File: config.mk
export PLATFORM = asap7
export DESIGN_NAME = dm_store_buffer
export DESIGN_NICKNAME = d
export VERILOG_FILES = /design/src/rtl/dm_store_buffer.sv
export SDC_FILE = /design/constraint.sdc
export NUM_CORES = 1
export LEC_CHECK = 0
export ABC_AREA = 1
export BUFFER_PORTS_ARGS = -buffer_cell BUFx2_ASAP7_75t_R
export CAP_MARGIN = 10
export CORE_MARGIN = 1.5
export CORE_UTILIZATION = 60
export CORNER = BC
export CTS_CLUSTER_DIAMETER = 30
export DETAILED_ROUTE_END_ITERATION = 8
export PLACE_DENSITY = 0.82
export SLEW_MARGIN = 20
export SYNTH_ARGS = -nofsm -noshare
export SYNTH_HDL_FRONTEND = slang
export SYNTH_SLANG_ARGS = --single-unit
export TNS_END_PERCENT = 1
File: constraint.sdc
# times in ps, capacitances in fF
create_clock -name Clk -period 300 [get_ports Clk]
set_clock_uncertainty 15 [all_clocks]
set_input_delay 30 -clock Clk [delete_from_list [all_inputs] [get_ports Clk]]
set_output_delay 30 -clock Clk [all_outputs]
set_load 5 [all_outputs]
File: src/rtl/dm_store_buffer.sv
// FIFO store buffer in front of the data memory port. Loads win the port
// unless they hit a pending store word, in which case the buffer drains first.
module dm_store_buffer #(
  parameter int DEPTH = 4,
  parameter int PTRW  = 2
) (
  input  logic            Clk,
  input  logic            Reset,
  input  logic            StReq,
  input  logic [31:0]     StAddr,
  input  logic [31:0]     StWD,
  input  logic            StByte,
  input  logic [31:0]     StPC,
  input  logic            LdReq,
  input  logic [31:0]     LdAddr,
  input  logic            LdByte,
  output logic            StStall,
  output logic            LdStall,
  output logic            Empty,
  output logic [PTRW:0]   Count,
  output logic            DmWE,
  output logic [31:0]     DmAddr,
  output logic [31:0]     DmWD,
  output logic            DmByte,
  output logic [31:0]     DmPC
);

  typedef struct packed {
    logic [31:0] addr;
    logic [31:0] wd;
    logic        byt;
    logic [31:0] pc;
  } ent_t;

  ent_t            mem [DEPTH];
  ent_t            hd;
  logic [PTRW-1:0] head, tail;
  logic [PTRW:0]   cnt;
  logic [DEPTH-1:0] hit;
  logic            conflict, drain, enq;

  // An entry is live when its distance from head is below the count.
  for (genvar g = 0; g < DEPTH; g++) begin : g_cmp
    logic [PTRW-1:0] off;
    assign off    = PTRW'(g) - head;
    assign hit[g] = ({1'b0, off} < cnt) && (mem[g].addr[31:2] == LdAddr[31:2]);
  end

  assign conflict = |hit;
  assign hd       = mem[head];
  assign StStall  = StReq && (cnt == (PTRW+1)'(DEPTH));
  assign enq      = StReq && !StStall;
  assign drain    = LdReq ? conflict : (cnt != '0);
  assign LdStall  = LdReq && conflict;
  assign Empty    = (cnt == '0);
  assign Count    = cnt;

  always_comb begin
    DmWE   = 1'b0;
    DmAddr = '0;
    DmWD   = '0;
    DmByte = 1'b0;
    DmPC   = '0;
    if (LdReq && !conflict) begin
      DmAddr = LdAddr;
      DmByte = LdByte;
    end else if (drain) begin
      DmWE   = 1'b1;
      DmAddr = hd.addr;
      DmWD   = hd.wd;
      DmByte = hd.byt;
      DmPC   = hd.pc;
    end
  end

  always_ff @(posedge Clk) begin
    if (enq) mem[tail] <= '{addr: StAddr, wd: StWD, byt: StByte, pc: StPC};
  end

  always_ff @(posedge Clk) begin
    if (Reset) begin
      head <= '0;
      tail <= '0;
      cnt  <= '0;
    end else begin
      if (enq)   tail <= tail + 1'b1;
      if (drain) head <= head + 1'b1;
      case ({enq, drain})
        2'b10:   cnt <= cnt + 1'b1;
        2'b01:   cnt <= cnt - 1'b1;
        default: cnt <= cnt;
      endcase
    end
  end

endmodule

==> impl_metrics.py, run 1 <==
metrics = {
    "detailed_routing": {
        "vias": 24800,
        "drc": 0,
        "drt_wl_total_mm": 8.13,
        "firstDrtPassIters": 4,
        "drtAntennaViolNets": 0,
        "vias_per_cell": 7.63,
        "routedWlPerCell_um": 2.50,
        "first_iter_violations": 547,
    },
    "die": {
        "core-area_um2": 509,
        "num_rows": 83,
        "start_util_pct": 61.0,
        "die_h_um": 25.8,
        "ios": 238,
        "dieArea_um2": 663,
        "die_x_um": 25.8,
    },
    "final_layout": {
        "nets": 3209,
        "n_antenna_cell": 0,
        "fill_cells": 2243,
        "syn_to_final_growth_pct": 20.3,
        "regArea_um2": 116,
        "multi_input_area_um2": 174,
        "layout-drive-gt1-share_pct": 34.9,
        "fin_area_um2": 374,
    },
    "critical_path": {
        "path_max_fanout": 126,
        "cp.arrival_ps": 366,
        "path_class": "flop to output pin",
        "r2r_slack_ps": -38,
        "required_ps": 255,
        "reg2reg_depth": 10,
        "r2r_start": "Count[1]$_SDFFE_PP0P_",
        "cp_num_buf_inv": 3,
        "crit_family": "buffers and inverters",
        "slowest_stage": "BUFx4",
        "r2r_end": "mem[2][50]$_DFFE_PP_",
        "cp_cell_sequence": "BUFx24, BUFx4, AO21x1, AOI21x1, BUFx3",
        "cpPeakStageDelay_ps": 72,
        "end_kind": "output pin",
        "start_kind": "flop",
    },
    "outcome": {
        "outcome": "finished with violations",
        "violations": "setup timing",
    },
    "synth": {
        "avgSynthCellArea_um2": 0.128,
        "ys_ff_latch": 397,
        "synth_nets": 2561,
        "synth.largest_area_cell": "DFFHQNx1",
        "synth.distinct_cells": 34,
        "ys_seq_area_share_pct": 37.3,
        "synth_top_area_share_pct": 37.3,
        "ys_warn_count": 1,
        "syn-instance-count": 2427,
        "yosys-top-cells-area": "DFFHQNx1, AO21x1, NOR2x1, XOR2x2, NAND2x1",
        "netlist_area_um2": 311,
    },
    "timing": {
        "maxSlewViolCount": 0,
        "rsz0062_at_grt": "true",
        "fmax_mhz": 2430,
        "tightest_slew_ps": 285,
        "slew_headroom_pct": 10.8,
        "fin_ws_ps": -111,
        "final.min_clock_period_ps": 411,
        "setup_viol": 126,
        "finalHoldViolCount": 0,
        "period_share_pct": 137,
    },
    "clock_tree": {
        "cts_sinks": 397,
        "clockBufferDepth": 3,
        "numCtsBuffers": 21,
        "clk_pin_slew_ps": 14,
        "clk_latency_ps": 71,
        "cts_tree": "done",
        "htree_levels": 1,
        "cts_root_buffer": "BUFx8",
    },
    "placement": {
        "port_buffers": 237,
        "place.gp.congestion": 0.658,
        "post_dp_cell_area_um2": 325,
        "place_hpwl_mm": 5.29,
    },
    "global_route": {
        "grt-ovfl-total": 0,
        "grt_max_degree": 124,
        "grt_pass1_wl_mm": 12.3,
        "grt_util_all_layers_pct": 14.1,
        "grt_pass1_vias": 23300,
    },
    "pwr": {
        "cellLeakagePower_nw": 231,
        "ir_drop_mv": 13.3,
        "power_mw": 10.5,
        "power_density_nw_per_um2": 28000,
    },
    "worst_hold_path": {
        "worstHoldPathType": "primary input to flop",
        "hold_path_end": "mem[1][78]$_DFFE_PP_",
        "worstHoldPathCells": 5,
        "min-delay-start": "StAddr[13]",
    },
    "flow_run": {
        "drv_cap": 0,
    },
}
[where the power goes]
part	switching (mW)	internal, mW	leakage, nW
combinational	2.08	2.53	161
clock	0.732	0.763	8.43
sequential	0.811	3.56	61.2
[cell usage after synthesis, drive strengths merged]
cell and instances:
AND4 3, OR4 9, NOR3 9, NAND2 124, XNOR2 67, AO22 6, OA21 15, INV 56
AND5 2, DFFHQN 397, OR5 3, BUF 201, AOI21 73, NAND3 17, AO32 22, AOI22 5
OAI22 11, AO21 769, AND2 23, XOR2 91, OAI21 11, AND3 6, NOR2 507
[through the flow]
stage	worst slack [ps]	hold slack (ps)	std cells	setup TNS (ps)	utilization, %
6_report	-111	2.73	3252	-8124	73.4
2_1_floorplan	24.8	18.6	2427	0	-
3_3_place_gp	2.68	31.4	2717	0	63.8
3_5_place_dp	-1.56	32.4	2717	-6.00	63.8
4_1_cts	-61.8	0.235	3246	-5494	73.0
5_1_grt	-109	1.10	3252	-8546	73.4
[state kept, by name (all words and copies together) (netlist names), named ones only]
register / flops
head: 2
tail: 2
Count: 3
mem: 388
[tightest hold or removal path: stages]
cell    delay (ps)
BUFx2           11
BUFx2           13
BUFx2           13
BUFx2           15
AO21x1          15
[how the worst max path moves through the flow]
stage | endpoint | slack, ps | cells after the start
6_report | DmPC[12] | -111 | 5
5_1_grt | DmPC[1] | -109 | 5
4_1_cts | DmAddr[4] | -62 | 11
3_5_place_dp | DmWD[6] | -2 | 13
3_3_place_gp | DmWD[6] | 3 | 13
2_1_floorplan | DmAddr[14] | 25 | 10
[layout make-up]
class,instances,share of cell area [%]
Clock buffer,28,2.11
Clock inverter,6,0.226
Inverter,56,0.687
Multi-Input combinational cell,1773,46.7
Sequential cell,397,31.0
Tap cell,166,1.30
Timing Repair Buffer,826,18.0
[per-layer routing]
metal	GRT usage (%)	vias to the layer above	routed length (um)	share of wire, %
M5	3.52	4	319	3.9
M3	30.9	1952	4160	51
M7	0	-	0	0
M6	0	0	0	0
M2	30.6	13200	2610	32
M1	-	9366	-	-
M4	3.20	239	1040	13
[what timing repair did]
action                     in CTS  in global routing
gates cloned                    0                  3
setup endpoints to repair      99                143
resized for setup              91                 28
hold buffers                  488                  0
hold endpoints to repair      397                  0
pin swaps                      13                  9
setup buffers                   7                  3
[layout by cell type, fill, tap and decap left out, types with 11 or more instances in the layout]
| master | n |
|---|---|
| OAI21x1 | 11 |
| OAI22x1 | 11 |
| AND2x2 | 22 |
| INVx1 | 50 |
| DFFHQNx1 | 387 |
| OA21x2 | 15 |
| AOI21x1 | 73 |
| BUFx2 | 644 |
| AO32x1 | 22 |
| NAND3x1 | 16 |
| NOR2x1 | 498 |
| BUFx16f | 18 |
| BUFx6f | 35 |
| NAND2x1 | 123 |
| XOR2x2 | 90 |
| XNOR2x2 | 60 |
| BUFx3 | 134 |
| AO21x1 | 769 |
[kinds of logic (layout without fill, tap and decap cells)]
family	count (synthesis)	in the layout	share of synthesized area, %
AND/OR/NAND/NOR	703	703	20.7
flip-flops	397	397	37.3
XOR/XNOR	158	158	8.19
buffers and inverters	257	916	6.76
AO/OA/AOI/OAI	912	912	27.1
No activity file was read; power rests on OpenSTA's default activity.
==> run 2, diff against run 1 <==
==> constraint.sdc (replaced) <==
# times in ps, capacitances in fF
create_clock -name Clk -period 450 [get_ports Clk]
set_clock_uncertainty 15 [all_clocks]
set_input_delay 45 -clock Clk [delete_from_list [all_inputs] [get_ports Clk]]
set_output_delay 45 -clock Clk [all_outputs]
set_load 5 [all_outputs]
==> impl_metrics.py, run 2 (synthesis results as in run 1) <==
metrics = {
    "clock_tree": {
        "cts_root_buffer": "BUFx8",
        "cts_sinks": 397,
        "cts_tree": "done",
        "clockBufferDepth": 3,
        "htree_levels": 1,
        "numCtsBuffers": 21,
        "clk_pin_slew_ps": 20,
        "clk_latency_ps": 73,
    },
    "global_route": {
        "grt_pass1_vias": 21800,
        "grt-ovfl-total": 0,
        "gr-max-usage-layer": "M2",
        "grt_pass1_wl_mm": 11.6,
        "grt_util_all_layers_pct": 13.2,
        "m3_usage_pct": 28.3,
        "grt_max_degree": 98,
        "grt_use_m2_pct": 29.2,
        "use_m4_pct": 2.95,
    },
    "final_layout": {
        "n_antenna_cell": 0,
        "nets": 3051,
        "instances_no_fill": 3095,
        "multi_input_area_um2": 174,
        "top_register": "mem",
        "largest_reg_flops": 388,
        "fin_util_pct": 70.0,
        "layout-drive-gt1-share_pct": 31.0,
        "regArea_um2": 116,
        "syn_to_final_growth_pct": 14.7,
        "fill_cells": 2430,
        "layout_common_cells": "AO21x1, BUFx2, NOR2x1",
        "mostFrequentLayoutCell": "AO21x1",
    },
    "critical_path": {
        "r2r_end": "Count[2]$_SDFFE_PP0P_",
        "r2r_slack_ps": 95,
        "cp.arrival_ps": 381,
        "slowest_stage": "DFFHQNx1",
        "reg2reg_depth": 13,
        "required_ps": 390,
        "crit_family": "compound AO/OA/AOI/OAI gates",
        "cp_cell_sequence": "INVx2, NOR2x1, AOI21x1, OAI21x1, NAND3x1, NOR2x1, NOR2x2, AOI21x1, AO32x1, BUFx2",
        "path_max_fanout": 25,
        "end_kind": "output pin",
        "cp_num_buf_inv": 2,
        "start_kind": "flop",
        "path_class": "flop to output pin",
        "cpPeakStageDelay_ps": 53,
        "r2r_start": "head[1]$_SDFFE_PP0P_",
    },
    "placement": {
        "port_buffers": 237,
        "place_inst": 2671,
        "place_hpwl_mm": 4.95,
        "place.gp.congestion": 0.662,
    },
    "timing": {
        "worst_hold_slack_ps": -0.0960,
        "fmax_mhz": 2270,
        "period_share_pct": 98.1,
        "slew_headroom_pct": 22.8,
        "final.min_clock_period_ps": 441,
        "finalHoldViolCount": 2,
        "setup_viol": 0,
        "tns_ps": 0,
        "maxSlewViolCount": 0,
        "rsz0062_at_grt": "false",
        "tightest_slew_ps": 247,
    },
    "pwr": {
        "cellLeakagePower_nw": 214,
        "ir_drop_mv": 8.34,
        "power_density_nw_per_um2": 19100,
    },
    "outcome": {
        "outcome": "finished with violations",
        "violations": "hold timing",
    },
    "die": {
        "start_util_pct": 61.0,
        "die_h_um": 25.8,
        "ios": 238,
        "dieArea_um2": 663,
        "die_x_um": 25.8,
        "num_rows": 83,
        "core-area_um2": 509,
    },
    "worst_hold_path": {
        "hold_path_end": "mem[3][32]$_DFFE_PP_",
        "worstHoldPathCells": 4,
        "min-delay-start": "StByte",
        "worstHoldPathType": "primary input to flop",
    },
    "detailed_routing": {
        "drc": 0,
        "vias": 23500,
        "first_iter_violations": 486,
        "firstDrtPassIters": 4,
        "vias_per_cell": 7.58,
        "drt_wl_total_mm": 7.56,
        "drtAntennaViolNets": 0,
        "routedWlPerCell_um": 2.44,
    },
    "flow_run": {
        "drv_cap": 0,
    },
}
run 2: cell count changes in the layout (fill, tap and decap cells not counted), sizes merged:
cell | before | now
BUF | 854 | 696
AOI21 | 73 | 74
CKINVDC | 1 | 0
INV | 61 | 62
run 2: per-stage QoR:
step	area, um^2	power (mW)	setup slack, ps
6_report	356	6.80	8.72
5_1_grt	356	6.96	0.719
4_1_cts	355	6.76	6.86
3_5_place_dp	319	5.62	60.1
3_3_place_gp	319	5.58	67.7
2_1_floorplan	311	5.26	158
run 2: how the worst max path moves through the flow:
stage | start | end | cells past startpoint
final | head[1]$_SDFFE_PP0P_ | DmAddr[5] | 10
after global routing | head[1]$_SDFFE_PP0P_ | DmAddr[14] | 10
after detailed placement | Count[1]$_SDFFE_PP0P_ | DmAddr[28] | 9
after floorplan | LdAddr[4] | DmAddr[14] | 11
after global placement | LdAddr[31] | DmAddr[28] | 10
after CTS | Count[1]$_SDFFE_PP0P_ | DmAddr[11] | 10
run 2: worst register-to-register path: cells and delay by family, from the launching register on:
family / cells / stage delay [ps]
AO/OA/AOI/OAI: 3 / 78
buffers and inverters: 2 / 53
flip-flops: 1 / 53
AND/OR/NAND/NOR: 8 / 141
run 2: routing by layer:
| metal | wire length [um] | part of all wire, % |
|---|---|---|
| M2 | 2580 | 34 |
| M3 | 3810 | 50 |
| M4 | 854 | 11 |
| M5 | 314 | 4.2 |
| M6 | 0 | 0 |
| M7 | 0 | 0 |
run 2: power breakdown:
group,total [mW],switching (mW),internal [mW]
clock network,0.979,0.482,0.497
registers,2.93,0.559,2.37
logic,2.89,1.31,1.58
run 2: final cells by class:
cell class,count,area share (%)
Multi-Input combinational cell,1774,48.9
Sequential cell,397,32.5
Inverter,56,0.724
Timing Repair Buffer,667,14.1
Clock inverter,6,0.184
Clock buffer,29,2.18
Tap cell,166,1.36
run 2: repair_timing:
| action | CTS | global route |
|---|---|---|
| pin swaps | 1 | 1 |
| setup buffers | 0 | 8 |
| gates cloned | 1 | 0 |
| hold buffers | 375 | 5 |
| setup endpoints to repair | 22 | 49 |
| gates resized for setup | 0 | 2 |
| endpoints found under the hold margin | 396 | 9 |
==> run 3, diff against run 2 <==
==> constraint.sdc (replaced) <==
# times in ps, capacitances in fF
create_clock -name Clk -period 450 [get_ports Clk]
set_clock_uncertainty 15 [all_clocks]
set_input_delay 67.5 -clock Clk [delete_from_list [all_inputs] [get_ports Clk]]
set_output_delay 67.5 -clock Clk [all_outputs]
set_load 5 [all_outputs]
==> impl_metrics.py, run 3 (synthesis results as in run 1) <==
metrics = {
    "clock_tree": {
        "cts_root_buffer": "BUFx8",
        "numCtsBuffers": 22,
        "clk_latency_ps": 76,
        "htree_levels": 1,
        "cts_sinks": 397,
        "clk_pin_slew_ps": 17,
        "clockBufferDepth": 3,
        "cts_tree": "done",
        "cts_setup_buffers": 0,
    },
    "final_layout": {
        "instances_no_fill": 2811,
        "nets": 2763,
        "syn_to_final_growth_pct": 8.16,
        "multi_input_area_um2": 174,
        "layout_common_cells": "AO21x1, NOR2x1, DFFHQNx1",
        "layout-drive-gt1-share_pct": 23.8,
        "mostFrequentLayoutCell": "AO21x1",
        "fill_cells": 2634,
        "largest_reg_flops": 388,
        "fin_util_pct": 66.0,
        "regArea_um2": 116,
        "n_antenna_cell": 0,
        "top_register": "mem",
    },
    "critical_path": {
        "end_kind": "output pin",
        "start_kind": "flop",
        "cp_common_cell": "AO21x1",
        "cp.arrival_ps": 377,
        "cpPeakStageDelay_ps": 78,
        "cp_cell_sequence": "BUFx6f, BUFx16f, AO21x1, AO21x1, NAND2x1, AO32x1, BUFx2",
        "path_max_fanout": 66,
        "path_class": "flop to output pin",
        "cp_num_buf_inv": 3,
        "required_ps": 368,
        "slowest_stage": "DFFHQNx3",
        "crit_family": "buffers and inverters",
    },
    "timing": {
        "setup_viol": 16,
        "fin_ws_ps": -9.44,
        "rsz0062_at_grt": "false",
        "maxSlewViolCount": 0,
        "period_share_pct": 102,
        "final.min_clock_period_ps": 459,
        "slew_headroom_pct": 46.2,
        "tightest_slew_ps": 172,
        "fmax_mhz": 2180,
        "finalHoldViolCount": 0,
    },
    "pwr": {
        "power_frac_comb_pct": 40.8,
        "p_int_mw": 4.32,
        "netSwitchingFraction_pct": 34.8,
        "power_density_nw_per_um2": 19700,
        "p_clk_share_pct": 15.0,
        "cellLeakagePower_nw": 202,
        "p_sw_mw": 2.30,
        "ir_drop_mv": 8.02,
        "seqPwrFrac_pct": 44.2,
    },
    "global_route": {
        "m3_usage_pct": 26.2,
        "grt_util_all_layers_pct": 12.5,
        "grt_pass1_vias": 20200,
        "grt_pass1_wl_mm": 10.9,
        "grt_use_m2_pct": 28.2,
        "gr-max-usage-layer": "M2",
        "grt_max_degree": 105,
        "use_m4_pct": 2.78,
        "grt-ovfl-total": 0,
    },
    "detailed_routing": {
        "routedWlPerCell_um": 2.56,
        "first_iter_violations": 391,
        "drt_wl_total_mm": 7.19,
        "vias_per_cell": 7.83,
        "vias": 22000,
        "drc": 0,
        "drtAntennaViolNets": 0,
        "firstDrtPassIters": 6,
    },
    "worst_hold_path": {
        "worstHoldPathType": "primary input to flop",
    },
    "placement": {
        "port_buffers": 237,
        "place_hpwl_mm": 5.01,
        "place_inst": 2671,
        "place.gp.congestion": 0.682,
        "place_ws_ps": 61.5,
    },
    "die": {
        "start_util_pct": 61.0,
        "num_rows": 83,
        "die_x_um": 25.8,
        "ios": 238,
        "dieArea_um2": 663,
        "core-area_um2": 509,
        "die_h_um": 25.8,
    },
    "outcome": {
        "outcome": "finished with violations",
        "violations": "setup timing",
    },
    "flow_run": {
        "drv_cap": 0,
    },
}
-- run 3: worst reg2reg max path, delay by kind of cell, from the launching register on --
family | cells | stage delay (ps)
AND/OR/NAND/NOR | 3 | 107
buffers and inverters | 2 | 87
flip-flops | 1 | 63
AO/OA/AOI/OAI | 2 | 47
-- run 3: what timing repair did --
action | in CTS | in global routing
hold buffers | 98 | 0
setup endpoints to repair | 0 | 43
hold endpoints to repair | 391 | 0
gates resized for setup | 0 | 6
-- run 3: path summary, 6_finish.rpt --
check / from / endpoint / slack [ps] / cells past startpoint
worst min register to register: tail[0]$_SDFFE_PP0P_ / tail[0]$_SDFFE_PP0P_ / 33 / 1
worst min-delay path: StAddr[28] / mem[2][93]$_DFFE_PP_ / 4 / 3
worst max register to register: Count[1]$_SDFFE_PP0P_ / mem[3][62]$_DFFE_PP_ / 127 / 7
worst max-delay path: flop / DmByte / -9 / 7
-- run 3: per-layer routing --
layer  wire [um]  share of wire [%]
M7             0                  0
M6             0                  0
M5           340                4.7
M4           812                 11
M3          3530                 49
M2          2500                 35
-- run 3: cell type report --
cell class / instances / area share, %
multi-input combinational: 1773 / 51.8
clock inverter: 7 / 0.369
timing repair buffer: 379 / 8.76
tap: 166 / 1.44
inverter: 56 / 0.763
clock buffer: 33 / 2.36
sequential: 397 / 34.5
-- run 3: per-stage QoR --
step	setup TNS [ps]	cell area, um^2	power [mW]	hold slack, ps
floorplan	0	311	5.26	30.4
global placement	0	319	5.58	31.7
detailed placement	0	319	5.61	31.6
CTS	0	336	6.60	3.29
global route	0	336	6.79	3.77
finish	-83.4	336	6.62	4.48
-- run 3: power groups by stage --
| stage | clock, mW | sequential [mW] | combinational, mW |
|---|---|---|---|
| floorplan | 0 | 2.89 | 2.37 |
| global placement | 0 | 2.95 | 2.63 |
| detailed placement | 0 | 2.97 | 2.65 |
| CTS | 0.997 | 2.92 | 2.68 |
| global route | 1.03 | 2.96 | 2.79 |
| finish | 0.995 | 2.93 | 2.70 |
